### config.mk
export PLATFORM = asap7
export DESIGN_NAME = cache_line_mover_flat
export DESIGN_NICKNAME = d
export VERILOG_FILES = /design/src/rtl/cache_pkg.sv /design/src/rtl/cache_line_mover_if.sv /design/src/rtl/cache_line_mover_beat_timer.sv /design/src/rtl/cache_line_mover.sv /design/src/flat_wrapper.sv
export SDC_FILE = /design/constraint.sdc
export NUM_CORES = 2
export LEC_CHECK = 0
export ABC_AREA = 1
export BUFFER_PORTS_ARGS = -buffer_cell BUFx2_ASAP7_75t_R
export CORE_UTILIZATION = 40
export CORNER = BC
export DETAILED_ROUTE_END_ITERATION = 7
export SYNTH_ARGS = -nofsm -noshare
export SYNTH_HDL_FRONTEND = slang
export SYNTH_SLANG_ARGS = --single-unit
### constraint.sdc
# times in ps, capacitances in fF
create_clock -name clk -period 300 [get_ports clk]
set_input_delay 15 -clock clk [delete_from_list [all_inputs] [get_ports clk]]
set_output_delay 15 -clock clk [all_outputs]
set_load 0.5 [all_outputs]
### src/rtl/cache_pkg.sv
// cache_pkg: geometry and state encoding shared by the cache line mover.
// Line/beat sizes, offset position and a beat-select helper.
package cache_pkg;
  localparam int LINE_W     = 512;
  localparam int BEAT_W     = 32;
  localparam int BEATS      = LINE_W / BEAT_W;
  localparam int IDX_W      = 4;
  localparam int OFFSET_LSB = 6;
  localparam int TAG_W      = 32 - OFFSET_LSB;

  typedef enum logic [1:0] {
    IDLE,
    WB,
    FILL,
    DONE
  } state_t;

  function automatic logic [BEAT_W-1:0] line_word(
    input logic [LINE_W-1:0] l,
    input logic [IDX_W-1:0]  i
  );
    return l[{i, 5'b0} +: BEAT_W];
  endfunction
endpackage

### src/rtl/cache_line_mover_if.sv
// cache_line_mover_if: cache-side requests and memory beat bus.
// master = the line mover, slave = cache controller plus memory.
interface cache_line_mover_if;
  import cache_pkg::*;

  logic              fill_req;
  logic [31:0]       fill_addr;
  logic              wb_req;
  logic [31:0]       wb_addr;
  logic [LINE_W-1:0] wb_line;
  logic [LINE_W-1:0] fill_line;
  logic              fill_done;
  logic              wb_done;
  logic              busy;
  logic              mem_err;
  logic              mem_req;
  logic              mem_we;
  logic [31:0]       mem_addr;
  logic [31:0]       mem_wdata;
  logic [31:0]       mem_rdata;
  logic              mem_ack;

  modport master (
    input  fill_req, fill_addr, wb_req, wb_addr, wb_line,
    input  mem_rdata, mem_ack,
    output fill_line, fill_done, wb_done, busy, mem_err,
    output mem_req, mem_we, mem_addr, mem_wdata
  );

  modport slave (
    output fill_req, fill_addr, wb_req, wb_addr, wb_line,
    output mem_rdata, mem_ack,
    input  fill_line, fill_done, wb_done, busy, mem_err,
    input  mem_req, mem_we, mem_addr, mem_wdata
  );
endinterface

### src/rtl/cache_line_mover_beat_timer.sv
// beat_timer: counts cycles a memory beat waits for its ack.
// expired_o flags the last allowed waiting cycle.
module beat_timer #(
  parameter int TIMEOUT = 255,
  parameter int CNT_W   = 8
) (
  input  logic clk,
  input  logic rst,
  input  logic clr_i,
  input  logic en_i,
  output logic expired_o
);
  logic [CNT_W-1:0] cnt_q;

  // Restart on every new beat, count while the beat is unacked.
  always_ff @(posedge clk or negedge rst) begin
    if (!rst) begin
      cnt_q <= '0;
    end else if (clr_i) begin
      cnt_q <= '0;
    end else if (en_i && !expired_o) begin
      cnt_q <= cnt_q + 1'b1;
    end
  end

  assign expired_o = en_i && (cnt_q == CNT_W'(TIMEOUT - 1));
endmodule

### src/rtl/cache_line_mover.sv
// cache_line_mover: 512-bit line writeback/fill over a 32-bit beat bus.
// Optional CRITICAL_WORD_FIRST_EN starts fills at fill_addr[5:2].
module cache_line_mover
  import cache_pkg::*;
#(
  parameter int TIMEOUT = 255
) (
  input  logic               clk,
  input  logic               rst,
  cache_line_mover_if.master bus
);
  state_t            state_q;
  logic              wb_pend_q;
  logic              fill_pend_q;
  logic [TAG_W-1:0]  wb_tag_q;
  logic [TAG_W-1:0]  fill_tag_q;
  logic [LINE_W-1:0] wb_line_q;
  logic [LINE_W-1:0] fill_line_q;
  logic [IDX_W-1:0]  cnt_q;
  logic              mem_req_q;
  logic              mem_we_q;
  logic [31:0]       mem_addr_q;
  logic [31:0]       mem_wdata_q;
  logic              fill_done_q;
  logic              wb_done_q;
  logic              mem_err_q;
  logic              busy_q;

  logic              accept;
  logic              ack;
  logic              expired;
  logic [IDX_W-1:0]  cnt_d;
  logic [IDX_W-1:0]  rd_idx;
  logic [IDX_W-1:0]  rd_idx_d;
  logic [IDX_W-1:0]  acc_start;
  logic [IDX_W-1:0]  fill_start;
  logic              unused_bits;

  assign accept   = (state_q == IDLE) && (bus.wb_req || bus.fill_req);
  assign ack      = mem_req_q && bus.mem_ack;
  assign cnt_d    = cnt_q + 1'b1;
  assign rd_idx   = cnt_q + fill_start;
  assign rd_idx_d = cnt_d + fill_start;

`ifdef CRITICAL_WORD_FIRST_EN
  logic [IDX_W-1:0] crit_q;

  assign acc_start  = bus.fill_addr[OFFSET_LSB-1:2];
  assign fill_start = crit_q;

  // Remember the critical word of the accepted fill.
  always_ff @(posedge clk or negedge rst) begin
    if (!rst) begin
      crit_q <= '0;
    end else if (accept) begin
      crit_q <= acc_start;
    end
  end
`else
  assign acc_start  = '0;
  assign fill_start = '0;
`endif

  assign unused_bits = ^{bus.fill_addr[OFFSET_LSB-1:0],
                         bus.wb_addr[OFFSET_LSB-1:0]};

  beat_timer #(
    .TIMEOUT (TIMEOUT)
  ) u_timer (
    .clk       (clk),
    .rst       (rst),
    .clr_i     (accept || ack),
    .en_i      (mem_req_q && !bus.mem_ack),
    .expired_o (expired)
  );

  // Transfer sequencer: IDLE -> WB -> FILL -> DONE, beat registers.
  always_ff @(posedge clk or negedge rst) begin
    if (!rst) begin
      state_q     <= IDLE;
      wb_pend_q   <= 1'b0;
      fill_pend_q <= 1'b0;
      wb_tag_q    <= '0;
      fill_tag_q  <= '0;
      wb_line_q   <= '0;
      fill_line_q <= '0;
      cnt_q       <= '0;
      mem_req_q   <= 1'b0;
      mem_we_q    <= 1'b0;
      mem_addr_q  <= '0;
      mem_wdata_q <= '0;
      fill_done_q <= 1'b0;
      wb_done_q   <= 1'b0;
      mem_err_q   <= 1'b0;
      busy_q      <= 1'b0;
    end else begin
      fill_done_q <= 1'b0;
      wb_done_q   <= 1'b0;
      mem_err_q   <= 1'b0;
      unique case (state_q)
        IDLE: begin
          if (accept) begin
            wb_pend_q   <= bus.wb_req;
            fill_pend_q <= bus.fill_req;
            wb_tag_q    <= bus.wb_addr[31:OFFSET_LSB];
            fill_tag_q  <= bus.fill_addr[31:OFFSET_LSB];
            wb_line_q   <= bus.wb_line;
            cnt_q       <= '0;
            busy_q      <= 1'b1;
            mem_req_q   <= 1'b1;
            if (bus.wb_req) begin
              state_q     <= WB;
              mem_we_q    <= 1'b1;
              mem_addr_q  <= {bus.wb_addr[31:OFFSET_LSB], 4'd0, 2'b00};
              mem_wdata_q <= line_word(bus.wb_line, 4'd0);
            end else begin
              state_q     <= FILL;
              mem_we_q    <= 1'b0;
              mem_addr_q  <= {bus.fill_addr[31:OFFSET_LSB], acc_start, 2'b00};
              mem_wdata_q <= '0;
            end
          end
        end
        WB: begin
          if (ack) begin
            if (cnt_q == 4'd15) begin
              wb_done_q <= 1'b1;
              wb_pend_q <= 1'b0;
              cnt_q     <= '0;
              if (fill_pend_q) begin
                state_q     <= FILL;
                mem_we_q    <= 1'b0;
                mem_addr_q  <= {fill_tag_q, fill_start, 2'b00};
                mem_wdata_q <= '0;
              end else begin
                state_q   <= DONE;
                mem_req_q <= 1'b0;
                mem_we_q  <= 1'b0;
              end
            end else begin
              cnt_q       <= cnt_d;
              mem_addr_q  <= {wb_tag_q, cnt_d, 2'b00};
              mem_wdata_q <= line_word(wb_line_q, cnt_d);
            end
          end else if (expired) begin
            state_q     <= IDLE;
            mem_err_q   <= 1'b1;
            mem_req_q   <= 1'b0;
            mem_we_q    <= 1'b0;
            wb_pend_q   <= 1'b0;
            fill_pend_q <= 1'b0;
            busy_q      <= 1'b0;
          end
        end
        FILL: begin
          if (ack) begin
            fill_line_q[{rd_idx, 5'b0} +: BEAT_W] <= bus.mem_rdata;
            if (cnt_q == 4'd15) begin
              state_q     <= DONE;
              fill_done_q <= 1'b1;
              fill_pend_q <= 1'b0;
              mem_req_q   <= 1'b0;
              cnt_q       <= '0;
            end else begin
              cnt_q      <= cnt_d;
              mem_addr_q <= {fill_tag_q, rd_idx_d, 2'b00};
            end
          end else if (expired) begin
            state_q     <= IDLE;
            mem_err_q   <= 1'b1;
            mem_req_q   <= 1'b0;
            wb_pend_q   <= 1'b0;
            fill_pend_q <= 1'b0;
            busy_q      <= 1'b0;
          end
        end
        DONE: begin
          state_q <= IDLE;
          busy_q  <= 1'b0;
        end
        default: begin
          state_q <= IDLE;
          busy_q  <= 1'b0;
        end
      endcase
    end
  end

  assign bus.fill_line = fill_line_q;
  assign bus.fill_done = fill_done_q;
  assign bus.wb_done   = wb_done_q;
  assign bus.busy      = busy_q;
  assign bus.mem_err   = mem_err_q;
  assign bus.mem_req   = mem_req_q;
  assign bus.mem_we    = mem_we_q;
  assign bus.mem_addr  = mem_addr_q;
  assign bus.mem_wdata = mem_wdata_q;
endmodule
### src/flat_wrapper.sv
// flat-port wrapper written by rule: the top's interface ports become plain ports
module cache_line_mover_flat import cache_pkg::*;
#(
  parameter int TIMEOUT = 255
)
  (clk, rst, bus_fill_req, bus_fill_addr, bus_wb_req, bus_wb_addr, bus_wb_line, bus_mem_rdata, bus_mem_ack, bus_fill_line, bus_fill_done, bus_wb_done, bus_busy, bus_mem_err, bus_mem_req, bus_mem_we, bus_mem_addr, bus_mem_wdata);
  cache_line_mover_if bus_i ();
  input  logic clk;
  input  logic rst;
  input wire logic [$bits(bus_i.fill_req)-1:0] bus_fill_req;
  input wire logic [$bits(bus_i.fill_addr)-1:0] bus_fill_addr;
  input wire logic [$bits(bus_i.wb_req)-1:0] bus_wb_req;
  input wire logic [$bits(bus_i.wb_addr)-1:0] bus_wb_addr;
  input wire logic [$bits(bus_i.wb_line)-1:0] bus_wb_line;
  input wire logic [$bits(bus_i.mem_rdata)-1:0] bus_mem_rdata;
  input wire logic [$bits(bus_i.mem_ack)-1:0] bus_mem_ack;
  output wire logic [$bits(bus_i.fill_line)-1:0] bus_fill_line;
  output wire logic [$bits(bus_i.fill_done)-1:0] bus_fill_done;
  output wire logic [$bits(bus_i.wb_done)-1:0] bus_wb_done;
  output wire logic [$bits(bus_i.busy)-1:0] bus_busy;
  output wire logic [$bits(bus_i.mem_err)-1:0] bus_mem_err;
  output wire logic [$bits(bus_i.mem_req)-1:0] bus_mem_req;
  output wire logic [$bits(bus_i.mem_we)-1:0] bus_mem_we;
  output wire logic [$bits(bus_i.mem_addr)-1:0] bus_mem_addr;
  output wire logic [$bits(bus_i.mem_wdata)-1:0] bus_mem_wdata;
  assign bus_i.fill_req = bus_fill_req;
  assign bus_i.fill_addr = bus_fill_addr;
  assign bus_i.wb_req = bus_wb_req;
  assign bus_i.wb_addr = bus_wb_addr;
  assign bus_i.wb_line = bus_wb_line;
  assign bus_i.mem_rdata = bus_mem_rdata;
  assign bus_i.mem_ack = bus_mem_ack;
  assign bus_fill_line = bus_i.fill_line;
  assign bus_fill_done = bus_i.fill_done;
  assign bus_wb_done = bus_i.wb_done;
  assign bus_busy = bus_i.busy;
  assign bus_mem_err = bus_i.mem_err;
  assign bus_mem_req = bus_i.mem_req;
  assign bus_mem_we = bus_i.mem_we;
  assign bus_mem_addr = bus_i.mem_addr;
  assign bus_mem_wdata = bus_i.mem_wdata;
  cache_line_mover #(.TIMEOUT(TIMEOUT)) u_core (.clk(clk), .rst(rst), .bus(bus_i));
endmodule
==> results.cfg <==
[final_layout]
final_util_pct = 59.9
fillers = 10012
diodes = 0
final-seq-area_sq_um = 439
nNetsFinal = 12367
multi_input_area_sq_um = 336
drive_gt1_share_pct = 41.2
area_growth_pct = 48.6

[logic_synthesis]
yosys.cell_count.top_type = DFFASRHQNx1
syn_area_per_cell_sq_um = 0.136
synth.area.top_cells = DFFASRHQNx1 51%, AO21x1 11%, NOR2x1 9.5%, NAND2x1 7.7%, INVx1 5.9%
syn-cell-area_sq_um = 854
synth_seq_area_share_pct = 51.5
synthFlopType = DFFASRHQNx1
async_reset_ff_share_pct = 100
ys_types = 31
yosysTopAreaCellShare_pct = 51.5
synth_area_leader_cell = DFFASRHQNx1
netlist_instances = 6271
ys_warn_count = 1
synth-seq-cells = 1159
synth_top_cells_by_count = 1159 x DFFASRHQNx1, 1157 x INVx1, 1081 x AO21x1, 932 x NOR2x1, 750 x NAND2x1

[die]
die_x_um = 48.2
die_y_um = 48.2
ioPinCount = 1195
core_sq_um = 2120
rows = 170
initial_core_util_pct = 40.3
dieArea_sq_um = 2320

[placed_design]
gp_congestion = 0.611
hpwl_mm = 21.5
pre_cts_slack_ps = 1.61
io_buffer_count = 1180

[global_route]
grt_pass1_vias = 64157
grt_max_degree = 114
grt_pass1_wl_mm = 41.1
grt_use_total_pct = 14.5
overflow = 0

[timing]
period_share_pct = 121
final_hold_viol_count = 0
timing.fmax_mhz = 2760
timing_worst_slew_pin_value_ps = 432
tns_ps = -1708
slew_violations = 77
finalSetupViolCount = 54
final.setup_skew_ps = 12.9
maxSlewHeadroom_pct = -35.1
fin_ws_ps = -62.3
fin_crit_ps = 362

[power_and_ir_drop]
netSwitchingFraction_pct = 39.6
power_density_nw_per_um2 = 22800
seqPwrFrac_pct = 31.8
cellInternalPower_mw = 17.5
ir_worst_vdd_mv = 10.5
combPwrFrac_pct = 49.4
clkPwrFrac_pct = 18.8
netSwitchingPower_mw = 11.5
leakage_nw = 657

[run_status]
violations = max-slew violations, negative setup slack
status = complete, but fails checks

[flow_run]
max-cap-violations = 0

[setup_path]
reg2reg_to = u_core.wb_line_q[161]$_DFFE_PN0P_
crit_arrival_ps = 426
rrSetupSlack_ps = -62
rr_startpoint = u_core.state_q[1]$_DFFE_PN0P_
required_ps = 364
endpoint_kind = register
cp_max_fo = 113
crit_type = register to register
reg2regPathDepth = 6
cp-start-kind = register

[cts]
clkSlewWorstSetupHoldPaths_ps = 20
cts_buffer_depth = 3
htreeDepth = 2
cts_tree = done
ctsRootBufferMaster = BUFx16f
cts.sinks = 1159
clock_latency_ps = 85
cts_buffers = 61

[drt]
drc = 0
vias_per_cell = 6.78
vias = 82930
wl_per_cell_um = 2.75
drtPass1Iterations = 6
ant_nets = 0
drt-initial-drc-count = 1940
wirelength_mm = 33.6

[hold_path]
hold_end = u_core.wb_line_q[340]$_DFFE_PN0P_
min_path_cells = 7
hold_path_class = input pin to register
min-delay-start = bus_wb_line[340]
-- layout by cell type (no fill, tap or decap), types with 55 or more instances in the layout --
cell type    netlist  layout
BUFx24             0      58
BUFx3             25     119
DFFASRHQNx1     1159    1159
NAND2x1          750     748
BUFx6f             0      65
AND2x2            55      55
OAI21x1          254     254
AND3x1           181     176
AOI21x1          132     132
INVx1           1157    1157
NOR2x1           932     931
TIEHIx1            1    1159
NAND3x1           97      97
BUFx2            339    4447
AO21x1          1081    1081
-- flip-flops by register name (all words and copies together), names as in the netlist, 2 cells and up --
name and count:
u_core.wb_line_q 512, u_core.bus.mem_wdata 32, u_core.bus.mem_addr 30, u_core.cnt_q 4, u_core.bus.fill_line 512, u_core.state_q 2, u_core.wb_tag_q 26, u_core.u_timer.cnt_q 8
u_core.fill_tag_q 26
-- timing repair --
item,4_1_cts,5_1_grt
setup buffers,3,2
gates cloned,0,0
hold buffers,1795,1470
setup endpoints to repair,5,5
hold endpoints to repair,1947,966
resized for setup,0,2
-- final cells by class --
type | count | share of cell area (%)
Sequential cell | 1159 | 34.6
Timing Repair Buffer | 4631 | 27.2
Multi-Input combinational cell | 3574 | 26.5
Inverter | 1166 | 4.03
Tie cell | 1161 | 4.00
Clock buffer | 82 | 2.41
Tap cell | 426 | 0.979
Clock inverter | 33 | 0.311
-- through the flow --
step | power [mW] | cell area, sq um | instances | hold slack, ps
6_report | 29.0 | 1270 | 12232 | 3.51
2_1_floorplan | 17.9 | 904 | 7430 | -1.90
3_3_place_gp | 20.2 | 996 | 8847 | 17.9
4_1_cts | 27.8 | 1160 | 10760 | -56.3
3_5_place_dp | 20.2 | 996 | 8847 | 19.7
5_1_grt | 29.6 | 1270 | 12232 | -1.15
-- kinds of logic after synthesis --
| group | count (synthesis) | synth area share, % |
|---|---|---|
| AND/OR/NAND/NOR | 2035 | 21.8 |
| other | 2 | 0.0102 |
| AO/OA/AOI/OAI | 1536 | 17.5 |
| flip-flops | 1159 | 51.5 |
| buffers and inverters | 1536 | 9.22 |
| XOR/XNOR | 3 | 0.0564 |
-- power by group through the flow --
| stage | logic [mW] | clock network [mW] | registers, mW |
|---|---|---|---|
| 6_report | 14.3 | 5.44 | 9.22 |
| 5_1_grt | 14.7 | 5.60 | 9.28 |
| 4_1_cts | 13.3 | 5.44 | 9.13 |
| 3_5_place_dp | 11.0 | 0 | 9.25 |
| 3_3_place_gp | 10.9 | 0 | 9.24 |
| 2_1_floorplan | 8.89 | 0 | 9.06 |
-- per-layer routing --
metal | up-vias | routed length [um] | track usage (%)
M6 | 8 | 65 | 0.00794
M4 | 1254 | 5380 | 6.18
M2 | 44430 | 9920 | 33.0
M7 | - | 20 | 0
M3 | 8194 | 16700 | 29.7
M5 | 48 | 1510 | 2.38
M1 | 28996 | - | -
-- worst max path at each step --
| stage | startpoint | to | slack (ps) | cells past startpoint |
|---|---|---|---|---|
| finish | u_core.state_q[1]$_DFFE_PN0P_ | u_core.wb_line_q[161]$_DFFE_PN0P_ | -62 | 6 |
| global route | u_core.state_q[1]$_DFFE_PN0P_ | u_core.wb_line_q[161]$_DFFE_PN0P_ | -12 | 6 |
| CTS | u_core.cnt_q[1]$_DFFE_PN0P_ | u_core.bus.mem_wdata[5]$_DFFE_PN0P_ | 22 | 8 |
| detailed placement | u_core.cnt_q[1]$_DFFE_PN0P_ | u_core.bus.fill_line[172]$_DFFE_PN0P_ | 2 | 8 |
| global placement | u_core.cnt_q[1]$_DFFE_PN0P_ | u_core.bus.fill_line[172]$_DFFE_PN0P_ | 4 | 8 |
| floorplan | u_core.state_q[1]$_DFFE_PN0P_ | u_core.bus.fill_line[254]$_DFFE_PN0P_ | 62 | 9 |
-- critical path: stages (launching register included) --
cell and delay, ps:
DFFASRHQNx1 54, NAND2x1 27, NOR2x2 28, BUFx6f 29, NOR2x1 38, AO21x1 21
BUFx2 16
(Power assumes the default switching activity.)
